<file path="src/rtl/ks10_irfetch_pkg.sv">
// KS10 instruction-register fetch controller: shared FSM encoding
// and default non-existent-memory timeout.
package ks10_irfetch_pkg;

  typedef enum logic [1:0] {
    IDLE = 2'd0,
    WAIT = 2'd1,
    LOAD = 2'd2
  } irfState_t;

  localparam int TIMEOUT_DEF = 127;

endpackage

</file>
<file path="src/rtl/irf_timer.sv">
// Fetch timeout counter; expire flags the WAIT cycle whose
// increment would reach TIMEOUT.
module irf_timer
  import ks10_irfetch_pkg::*;
#(
  parameter int TIMEOUT = TIMEOUT_DEF
) (
  input  logic clk,
  input  logic rst,
  input  logic clken,
  input  logic clr,
  input  logic inc,
  output logic expire
);

  localparam logic [7:0] LAST = 8'(TIMEOUT - 1);

  logic [7:0] count;

  always_ff @(posedge clk or posedge rst) begin
    if (rst) begin
      count <= '0;
    end else if (clken) begin
      if (clr) begin
        count <= '0;
      end else if (inc) begin
        count <= count + 8'd1;
      end
    end
  end

  assign expire = inc && (count == LAST);

endmodule

</file>
<file path="src/rtl/ir_fetch_ctl.sv">
// Instruction fetch sequencer: reads one word from memory into the
// IR bus, pulses the load strobes, and flags memory timeouts.
module ir_fetch_ctl
  import ks10_irfetch_pkg::*;
#(
  parameter int TIMEOUT = TIMEOUT_DEF
) (
  input  logic         clk,
  input  logic         rst,
  input  logic         clken,
  input  logic         fetchREQ,
  input  logic         abort,
  input  logic [18:35] pc,
  input  logic         memACK,
  input  logic [0:35]  memDATA,
  input  logic         nxmCLR,
  output logic         memREQ,
  output logic [18:35] memADDR,
  output logic [0:35]  irDATA,
  output logic         loadIR,
  output logic         loadXR,
  output logic         busy,
  output logic         done,
  output logic         nxmERR
);

  irfState_t state;
  irfState_t nextState;

  logic start;
  logic capture;
  logic tmoSet;
  logic inc;
  logic expire;

  // Abort suppresses counting so a cancelled fetch never times out.
  assign inc = (state == WAIT) && !memACK && !abort;

  irf_timer #(
    .TIMEOUT(TIMEOUT)
  ) uTimer (
    .clk   (clk),
    .rst   (rst),
    .clken (clken),
    .clr   (start),
    .inc   (inc),
    .expire(expire)
  );

  always_comb begin
    nextState = state;
    start     = 1'b0;
    capture   = 1'b0;
    tmoSet    = 1'b0;
    unique case (state)
      IDLE: begin
        if (fetchREQ && !abort) begin
          start     = 1'b1;
          nextState = WAIT;
        end
      end
      WAIT: begin
        if (abort) begin
          nextState = IDLE;
        end else if (memACK) begin
          capture   = 1'b1;
          nextState = LOAD;
        end else if (expire) begin
          tmoSet    = 1'b1;
          nextState = IDLE;
        end
      end
      LOAD:    nextState = IDLE;
      default: nextState = IDLE;
    endcase
  end

  always_ff @(posedge clk or posedge rst) begin
    if (rst) begin
      state <= IDLE;
    end else if (clken) begin
      state <= nextState;
    end
  end

  always_ff @(posedge clk or posedge rst) begin
    if (rst) begin
      memADDR <= '0;
      irDATA  <= '0;
      nxmERR  <= 1'b0;
    end else if (clken) begin
      if (start) begin
        memADDR <= pc;
      end
      if (capture) begin
        irDATA <= memDATA;
      end
      if (tmoSet) begin
        nxmERR <= 1'b1;
      end else if (start || nxmCLR) begin
        nxmERR <= 1'b0;
      end
    end
  end

  assign memREQ = (state == WAIT);
  assign loadIR = (state == LOAD);
  assign loadXR = (state == LOAD);
  assign done   = (state == LOAD);
  assign busy   = (state != IDLE);

endmodule

</file>
<file path="config.mk">
export PLATFORM = ihp-sg13g2
export DESIGN_NAME = ir_fetch_ctl
export DESIGN_NICKNAME = d
export VERILOG_FILES = /design/src/rtl/ks10_irfetch_pkg.sv /design/src/rtl/irf_timer.sv /design/src/rtl/ir_fetch_ctl.sv
export SDC_FILE = /design/constraint.sdc
export NUM_CORES = 1
export LEC_CHECK = 0
export BUFFER_PORTS_ARGS = -buffer_cell sg13g2_buf_2
export CELL_PAD_IN_SITES_DETAIL_PLACEMENT = 0
export CELL_PAD_IN_SITES_GLOBAL_PLACEMENT = 1
export CORE_MARGIN = 20
export CORE_UTILIZATION = 40
export CTS_BUF_LIST = sg13g2_buf_8 sg13g2_buf_16
export DETAILED_ROUTE_END_ITERATION = 16
export PLACE_DENSITY_LB_ADDON = 0.1
export SLEW_MARGIN = 20
export SYNTH_ARGS = -nofsm -noshare
export SYNTH_HDL_FRONTEND = slang
export SYNTH_HIERARCHICAL = 1
export SYNTH_SLANG_ARGS = --single-unit
</file>
<file path="constraint.sdc">
create_clock -name clk -period 1.8 [get_ports clk]
set_input_delay 0.36 -clock clk [delete_from_list [all_inputs] [get_ports clk]]
set_output_delay 0.36 -clock clk [all_outputs]
set_load 0.01 [all_outputs]
</file>
Yosys cells after proc, flatten, opt, wreduce, memory -nomap -nowiden:

Cells that the tools add are included.

* flip-flop bits (word level): 65
* latch bits: 0
* RAM bits: 0
* ROM bits: 0
* input port bits: 61
* memories kept: 0

* $add $sub $neg: 1
* multipliers: 0
* divide/modulo/power cells: 0
* order comparisons: 0
* equality and inequality tests: 5
* shift-type cells: 0
* multiplexer cells: 18
* bitwise operators: 0
* reductions and logical operators: 16

Operators with widths (count)
* $mux 8: 2
* $mux 1: 11
* $add 8x1->8 const B: 1
* $eq 8x7->1 const B: 1
* $mux 2: 4
* $reduce_and 2->1: 4
* $reduce_bool 2->1: 3
* $logic_and 1x1->1: 4
* $ne 4x3->1 const B: 1
* $pmux 2 s2: 1
* $reduce_and 3->1: 1
* $eq 2x1->1 const B: 1
* $eq 2x2->1 const B: 1
* $logic_not 1->1: 2
* $logic_not 2->1: 1
* $ne 2x2->1 const B: 1
* $logic_or 1x1->1: 1

Depth between registers and ports, before layout:

Gate-level depths: netlist of the first run.

* depth after elaboration: 10
* mapped depth: 7
* gate-level depth less buffers: 7

Cells and area by module:

The synthesis of the first run kept the hierarchy.

Modules (own cells, without submodules)
* ir_fetch_ctl: times used 1, cells each 139, area an instance 4135.0 µm², seq. area each 2792.4 µm²
* irf_timer: times used 1, cells each 45, area an instance 734.8 µm², seq. area each 391.9 µm²

Worst setup path after synthesis of the first run:

OpenSTA, ideal clock, no wires.

* path kind: input port to flip-flop
* start point: in abort
* end point: reg uTimer.count[6]
* arrival: 1097 ps
* setup slack: 581 ps
* stages on the path: 6
* path buffers: 0
* path through: nor3_1 > and2_1 > o21ai_1 > nor4_1 > xnor2_1 > nor2_1

* elaborated cells between the ends (all ways): 8
* those cells by class: mux (3); reduce/logical (5)

RTL lines
* from (decl): RTL line ir_fetch_ctl.sv:12 `input logic abort,`
* $logic_not 1->1: RTL line ir_fetch_ctl.sv:37 `assign inc = (state == WAIT) && !memACK && !abort;`
* $logic_and 1x1->1: RTL line ir_fetch_ctl.sv:37
* net inc: RTL line ir_fetch_ctl.sv:33 `logic inc;`
* $reduce_bool 2->1 (no line)
* $reduce_and 2->1 (no line)
* to (signal assigned): RTL line irf_timer.sv:27 `count <= count + 8'd1;`
* to (decl): RTL line irf_timer.sv:18 `logic [7:0] count;`

The timed path passes the listed nets, and every way through them passes these cells.
A chain may end at the register's enable or synchronous reset.

Worst setup path after layout of the first run:

* start point: reg state[1]
* end point: out loadXR

* longest elaborated chain between the ends: 1

Ends and longest elaborated chain
* from (decl): RTL line ir_fetch_ctl.sv:27 `irfState_t state;`
* from (signal assigned): RTL line ir_fetch_ctl.sv:82 `state <= nextState;`
* $eq 2x2->1: RTL line ir_fetch_ctl.sv:108 `assign loadXR = (state == LOAD);`
* to (decl): RTL line ir_fetch_ctl.sv:21 `output logic loadXR,`

Every way passes these cells.

==> results of run 1 <==
[layout make-up]
type | instances | area share (%)
clock inverter | 15 | 1.20
clock buffer | 17 | 11.0
sequential | 65 | 46.8
timing repair buffer | 144 | 18.6
multi-input combinational | 102 | 21.7
inverter | 8 | 0.666
[cells by family (layout without fill, tap and decap cells)]
logic type                count (synthesis)  in the layout
muxes                                    54             54
DFF                                      65             65
and+or+nand+nor                          35             35
xor gates and xnor gates                  7              7
AOI/OAI and AO/OA                         6              6
buffers and inverters                    17            184
[synthesized netlist by cell type]
master / instances
sg13g2_inv_2: 1
sg13g2_nand2b_2: 1
sg13g2_mux2_1: 54
sg13g2_inv_1: 7
sg13g2_nor4_1: 6
sg13g2_dfrbpq_1: 65
sg13g2_nor3_2: 1
sg13g2_nor3_1: 4
sg13g2_buf_1: 3
sg13g2_xnor2_1: 7
sg13g2_nand2b_1: 2
sg13g2_nor2_1: 8
sg13g2_nor2b_1: 2
sg13g2_a21o_1: 1
sg13g2_nand3_1: 3
sg13g2_nand2_1: 3
sg13g2_nand4_1: 1
sg13g2_or2_2: 1
sg13g2_and2_1: 2
sg13g2_nor4_2: 1
sg13g2_buf_8: 6
sg13g2_o21ai_1: 5
[metal layers]
layer	part of all wire [%]	vias to the layer above	global-route usage, %
Metal3	48	4	10.9
Metal1	-	1020	-
Metal2	52	840	14.7
Metal5	0	-	0
Metal4	0.29	0	0
[metrics by stage]
step	power (mW)	instances	hold WS, ps	util (%)
6_report	5.25	351	260	58.5
3_5_place_dp	3.41	319	277	51.4
4_1_cts	5.31	351	246	58.5
5_1_grt	5.45	351	238	58.5
2_1_floorplan	2.98	184	262	-
3_3_place_gp	3.41	319	273	51.4
[flip-flops by register name (all words and copies together) (netlist names)]
| name | flops |
|---|---|
| irDATA | 36 |
| memADDR | 18 |
| uTimer/count | 8 |
| state | 2 |
| nxmERR | 1 |
[path summary, 6_finish.rpt]
kind	start	end	slack [ps]	cells after the start
max reg2reg	state[0]	uTimer/count[6]	500	6
max	state[1]	loadXR	490	3
min in group asynchronous	rst	nxmERR	440	2
min reg2reg	uTimer/count[0]	uTimer/count[0]	280	2
max in group asynchronous	rst	memADDR[29]	900	4
min	memDATA[2]	irDATA[2]	260	2
[power groups by stage]
stage / registers (mW) / clock network [mW] / logic [mW]
floorplan: 2.71 / 0 / 0.267
global placement: 2.65 / 0 / 0.764
detailed placement: 2.65 / 0 / 0.761
CTS: 2.64 / 1.90 / 0.768
global route: 2.68 / 1.96 / 0.813
finish: 2.64 / 1.87 / 0.747
==> results.cfg, run 1 <==
[critical_path]
critPathSlowestCell = sg13g2_dfrbpq_1
timing.critical_path.from_type = flop
worst-endpoint-required_ps = 1440
critical_path.n_buffers_inverters = 2
critPathArrivalTime_ps = 950
timing.setup.critical_path_class = flop to primary output
worst_path_dominant_cell_family = buffers and inverters
critical_path.endpoint_type = primary output
path_max_fanout = 6
cp_peak_stage_delay_ps = 220
crit_chain = buf_1, nor2b_1, buf_2

[yosys]
postSynthRegisterBits = 65
post_synth_instance_area_um2 = 4870
synth-compound-area-share_pct = 1.19
postSynthCellCount = 184
synthTopCellsByArea = sg13g2_dfrbpq_1 65%, sg13g2_mux2_1 20%, sg13g2_buf_8 2.9%
synth-seq-area-share_pct = 65.4
syn-mean-instance-area_um2 = 26.5
synth_area_leader_cell = sg13g2_dfrbpq_1
synth-xor-area-share_pct = 2.09
synth_top_area_share_pct = 65.4
synth_warnings = 4
post_synth_mux_area_share_pct = 20.1
post_synth_num_cell_types = 22
synth_nets = 245
synth_comb_area_leader = multiplexers
synthSimpleGateAreaFrac_pct = 6.93

[cts]
post_cts.repair.setup_buffers = 0
ctsResizeCount = 0
clock_latency_ps = 290
clock_path_buffers = 2
numCtsBuffers = 17
worst_setup_hold_path_clk_slew_ps = 30
clock-sinks = 65
clock_tree.htree_level_count = 4
clock_tree.root_cell = sg13g2_buf_8
clock_tree_from_tritoncts = done
cts_hold_bufs = 0

[die]
initial_utilization_pct = 41.9
die-height_um = 150
tap-cell-count = 0
fp-row-count = 28
coreArea_um2 = 11600
die-width_um = 150
design.die.area_um2 = 22600
floorplan.io_pins = 121

[drt]
via_count = 1864
route.detailed.wl_per_inst_um = 29.0
vias_per_std_cell = 5.31
route.metal3.wl_mm = 4.86
route.detailed.drc = 0
metal4_length_um = 29
first_pass_iters = 4
final_antenna_net_count = 0
detail_route.wirelength_mm = 10.2
dr.first_iter.drc_count = 78
detail_route.wirelength.metal2_mm = 5.28

[timing]
sum_of_negative_setup_slack_ps = 0
fin_ws_ps = 487
max_transition_viols_final = 0
fin_crit_share_pct = 72.9
timing.fmax_mhz = 762
finalClockSkew_ps = 4.26
final.min_clock_period_ps = 1310
relSlewSlack_pct = 84.7
number_of_max_fanout_violations_in_the_final_report = 1
rsz_0062_raised_after_global_routing = no
final-setup-viol-count = 0
finalHoldViolCount = 0
worst-slew-pin-transition_ps = 384

[pwr]
clkPwrFrac_pct = 35.6
combPwrFrac_pct = 14.2
seq_power_share_pct = 50.2
vdd.ir_drop.worst_v = 0.00824
p_sw_uw = 964
p_int_mw = 4.29
swShare_pct = 18.4
p_per_area_nw_per_um2 = 772
static-leakage-power_nw = 353

[place]
postPlaceCellArea_um2 = 5970
place_congestion = 0.536
dpl_worst_slack_ps = 321
io_buffers = 120
dp_hpwl_mm = 8.07

[run_status]
status = finished with violations
failed_checks = max-fanout violations

[global_routing]
gr-total-overflow = 0
grt_first_pass_wirelength_mm = 15.1
grt_util_all_layers_pct = 6.29
first_global_vias = 2104
largest_net_degree_at_the_start_of_global_routing = 17
antenna_found_initial = 0

[layout]
n_antenna_cell = 0
finalNetCount = 399
layout_commonest_cell = sg13g2_buf_2
post_route_cells_drive_above_1_share_pct = 41.3
area_of_the_multi_input_gates_um2 = 1480
postLayoutCellArea_um2 = 6810
most-common-layout-cells = 123 x sg13g2_buf_2, 65 x sg13g2_dfrbpq_1, 54 x sg13g2_mux2_1
fillers = 616
sequential_cell_area_um2 = 3180
syn_to_final_growth_pct = 39.8

[min_path]
worst_hold_path_type = input pin to flop

[flow_run]
max-cap-violations = 0
Power figures use the tool's default switching activity.
==> run 2, diff against run 1 <==
--- a/config.mk
+++ b/config.mk
@@ -5,11 +5,12 @@
 export SDC_FILE = /design/constraint.sdc
 export NUM_CORES = 1
 export LEC_CHECK = 0
+export ABC_AREA = 1
 export BUFFER_PORTS_ARGS = -buffer_cell sg13g2_buf_2
 export CELL_PAD_IN_SITES_DETAIL_PLACEMENT = 0
 export CELL_PAD_IN_SITES_GLOBAL_PLACEMENT = 1
 export CORE_MARGIN = 20
-export CORE_UTILIZATION = 40
+export CORE_UTILIZATION = 35
 export CTS_BUF_LIST = sg13g2_buf_8 sg13g2_buf_16
 export DETAILED_ROUTE_END_ITERATION = 16
 export PLACE_DENSITY_LB_ADDON = 0.1
==> constraint.sdc (replaced) <==
create_clock -name clk -period 1.2 [get_ports clk]
set_input_delay 0.24 -clock clk [delete_from_list [all_inputs] [get_ports clk]]
set_output_delay 0.24 -clock clk [all_outputs]
set_load 0.01 [all_outputs]
==> results.cfg, run 2 <==
[place]
place_congestion = 0.549
io_buffers = 120
dp_hpwl_mm = 9.49

[die]
coreArea_um2 = 15000
fp-row-count = 32
initial_utilization_pct = 36.1
design.die.area_um2 = 27100
die-height_um = 165
floorplan.io_pins = 121
die-width_um = 165
tap-cell-count = 0

[critical_path]
timing.critical_path.from_type = flop
reg2reg_slack_ps = 90
path_max_fanout = 4
timing.reg2reg.worst_path_depth = 9
critical_path.endpoint_type = flop
rr_endpoint = state[0]
critPathArrivalTime_ps = 1280
worst-endpoint-required_ps = 1370
reg2reg_from = state[1]
timing.setup.critical_path_class = flop to flop
cp-startpoint = state[1]

[layout]
flip_flop_count_of_the_largest_register_after_layout = 36
post_route_cells_drive_above_1_share_pct = 39.5
finalNetCount = 539
reg.largest.list = irDATA x36, memADDR x18, uTimer/count x8
final_core_utilization_pct = 49.1
fillers = 920
syn_to_final_growth_pct = 36.2
largest_register = irDATA
n_antenna_cell = 0
layout_commonest_cell = sg13g2_buf_2
most-common-layout-cells = 128 x sg13g2_buf_2, 80 x sg13g2_nand2_1, 64 x sg13g2_dfrbpq_1

[min_path]
holdPathEnd = irDATA[26]
start_point_of_the_worst_min_delay_path = memDATA[26]
worst_hold_path.num_cells = 3
worst_hold_path_type = input pin to flop

[cts]
clock_tree_from_tritoncts = done
clock_tree.root_cell = sg13g2_buf_8
clock_tree.htree_level_count = 4
clock_latency_ps = 290
worst_setup_hold_path_clk_slew_ps = 30
numCtsBuffers = 17
clock-sinks = 65
clock_path_buffers = 2

[yosys]
postSynthRegisterBits = 65
ys_dominant_reg_cell = sg13g2_dfrbpq_1
post_synth_instance_area_um2 = 5430
postSynthCellCount = 318
synth-seq-area-share_pct = 58.7
synth.cells.most_frequent = 80 x sg13g2_nand2_1, 65 x sg13g2_dfrbpq_1, 39 x sg13g2_nand3_1
synth_warnings = 4
post_synth_num_cell_types = 22
syn-mean-instance-area_um2 = 17.1
synth_nets = 379
synth_area_leader_cell = sg13g2_dfrbpq_1
synthTopCellsByArea = sg13g2_dfrbpq_1 59%, sg13g2_nand2_1 11%, sg13g2_nand3_1 6.5%
post-synth-top-count-cell = sg13g2_nand2_1
synth_top_area_share_pct = 58.7

[drt]
route.detailed.drc = 0
via_count = 2448
route.metal3.wl_mm = 5.94
detail_route.wirelength_mm = 11.8
metal4_length_um = 10
route.detailed.wl_per_inst_um = 24.0
final_antenna_net_count = 0
detail_route.wirelength.metal2_mm = 5.82
dr.first_iter.drc_count = 88
vias_per_std_cell = 4.99
first_pass_iters = 4

[timing]
sum_of_negative_setup_slack_ps = 0
rsz_0062_raised_after_global_routing = yes
finalClockSkew_ps = 4.37
timing.fmax_mhz = 902
final-setup-viol-count = 0
final.min_clock_period_ps = 1110
fin_crit_share_pct = 92.4
finalHoldViolCount = 0
number_of_max_fanout_violations_in_the_final_report = 1
max_transition_viols_final = 0
worst-slew-pin-transition_ps = 232
relSlewSlack_pct = 90.8

[global_routing]
grt_first_pass_wirelength_mm = 18.1
first_global_vias = 2724
grt_util_all_layers_pct = 6.21
antenna_found_initial = 0
largest_net_degree_at_the_start_of_global_routing = 17
gr-total-overflow = 0

[pwr]
vdd.ir_drop.worst_v = 0.0482
swShare_pct = 22.4
combPwrFrac_pct = 19.5
clkPwrFrac_pct = 30.7
p_per_area_nw_per_um2 = 1250
seq_power_share_pct = 49.8
p_sw_mw = 2.06
static-leakage-power_nw = 524
p_int_mw = 7.16

[run_status]
status = finished with violations
failed_checks = max-fanout violations

[flow_run]
max-cap-violations = 0
run 2: critical path: stages, from the launching register on:
cell             delay [ps]
sg13g2_dfrbpq_1         210
sg13g2_nor2_2           110
sg13g2_and2_2           130
sg13g2_nand4_1          110
sg13g2_nor4_2           180
sg13g2_inv_1             60
sg13g2_nand3_1           50
sg13g2_nand2_1           70
sg13g2_nand2_1           40
sg13g2_nand2_1           40
run 2: worst max path at each step:
stage / end / slack, ps / cells after the start
2_1_floorplan: state[0] / 140 / 10
3_3_place_gp: state[0] / -10 / 10
6_report: state[0] / 90 / 9
5_1_grt: state[1] / -6 / 10
3_5_place_dp: state[0] / -50 / 10
4_1_cts: state[1] / 20 / 10
run 2: routing by layer:
metal,share of wire [%],track usage (%),up-vias
Metal4,0.085,0,0
Metal2,49,14.1,1059
Metal5,0,0,-
Metal1,-,-,1381
Metal3,50,11.0,8
run 2: stage by stage:
stage	area, um2	total power [mW]	cells	hold WS (ps)	worst slack [ps]
floorplan	5430	5.51	318	270	143
global placement	6520	6.46	457	274	-13.4
detailed placement	6520	6.47	457	278	-46.0
CTS	7350	9.34	489	93.4	16.0
global route	7390	9.71	491	99.1	-6.39
finish	7390	9.23	491	119	90.8
run 2: kinds of logic after synthesis:
family	Yosys count	share of synthesized area (%)
AND/OR/NAND/NOR	179	28.6
buffers and inverters	51	8.90
flip-flops	65	58.7
AO/OA/AOI/OAI	23	3.85
run 2: repair_timing:
| action | 4_1_cts | 5_1_grt |
|---|---|---|
| endpoints found under the setup margin | 0 | 26 |
| resized for setup | 0 | 7 |
| hold buffers | 0 | 0 |
| hold endpoints to repair | 0 | 0 |
| setup buffers | 0 | 2 |
run 2: power by group through the flow:
stage	combinational (mW)	clock, mW	sequential, mW
4_1_cts	1.85	2.89	4.61
2_1_floorplan	0.780	0	4.73
6_report	1.80	2.83	4.59
5_1_grt	2.03	2.99	4.69
3_5_place_dp	1.85	0	4.62
3_3_place_gp	1.83	0	4.63
run 2: final cells by class:
cell class / count / area, um2 / share of cell area [%]
clock buffers: 17 / 749 / 10.1
clock inverters: 15 / 81.6 / 1.11
inverters: 33 / 185 / 2.51
multi-input cells: 202 / 1770 / 24.0
flip-flops and latches: 65 / 3190 / 43.1
repair buffers: 159 / 1410 / 19.1
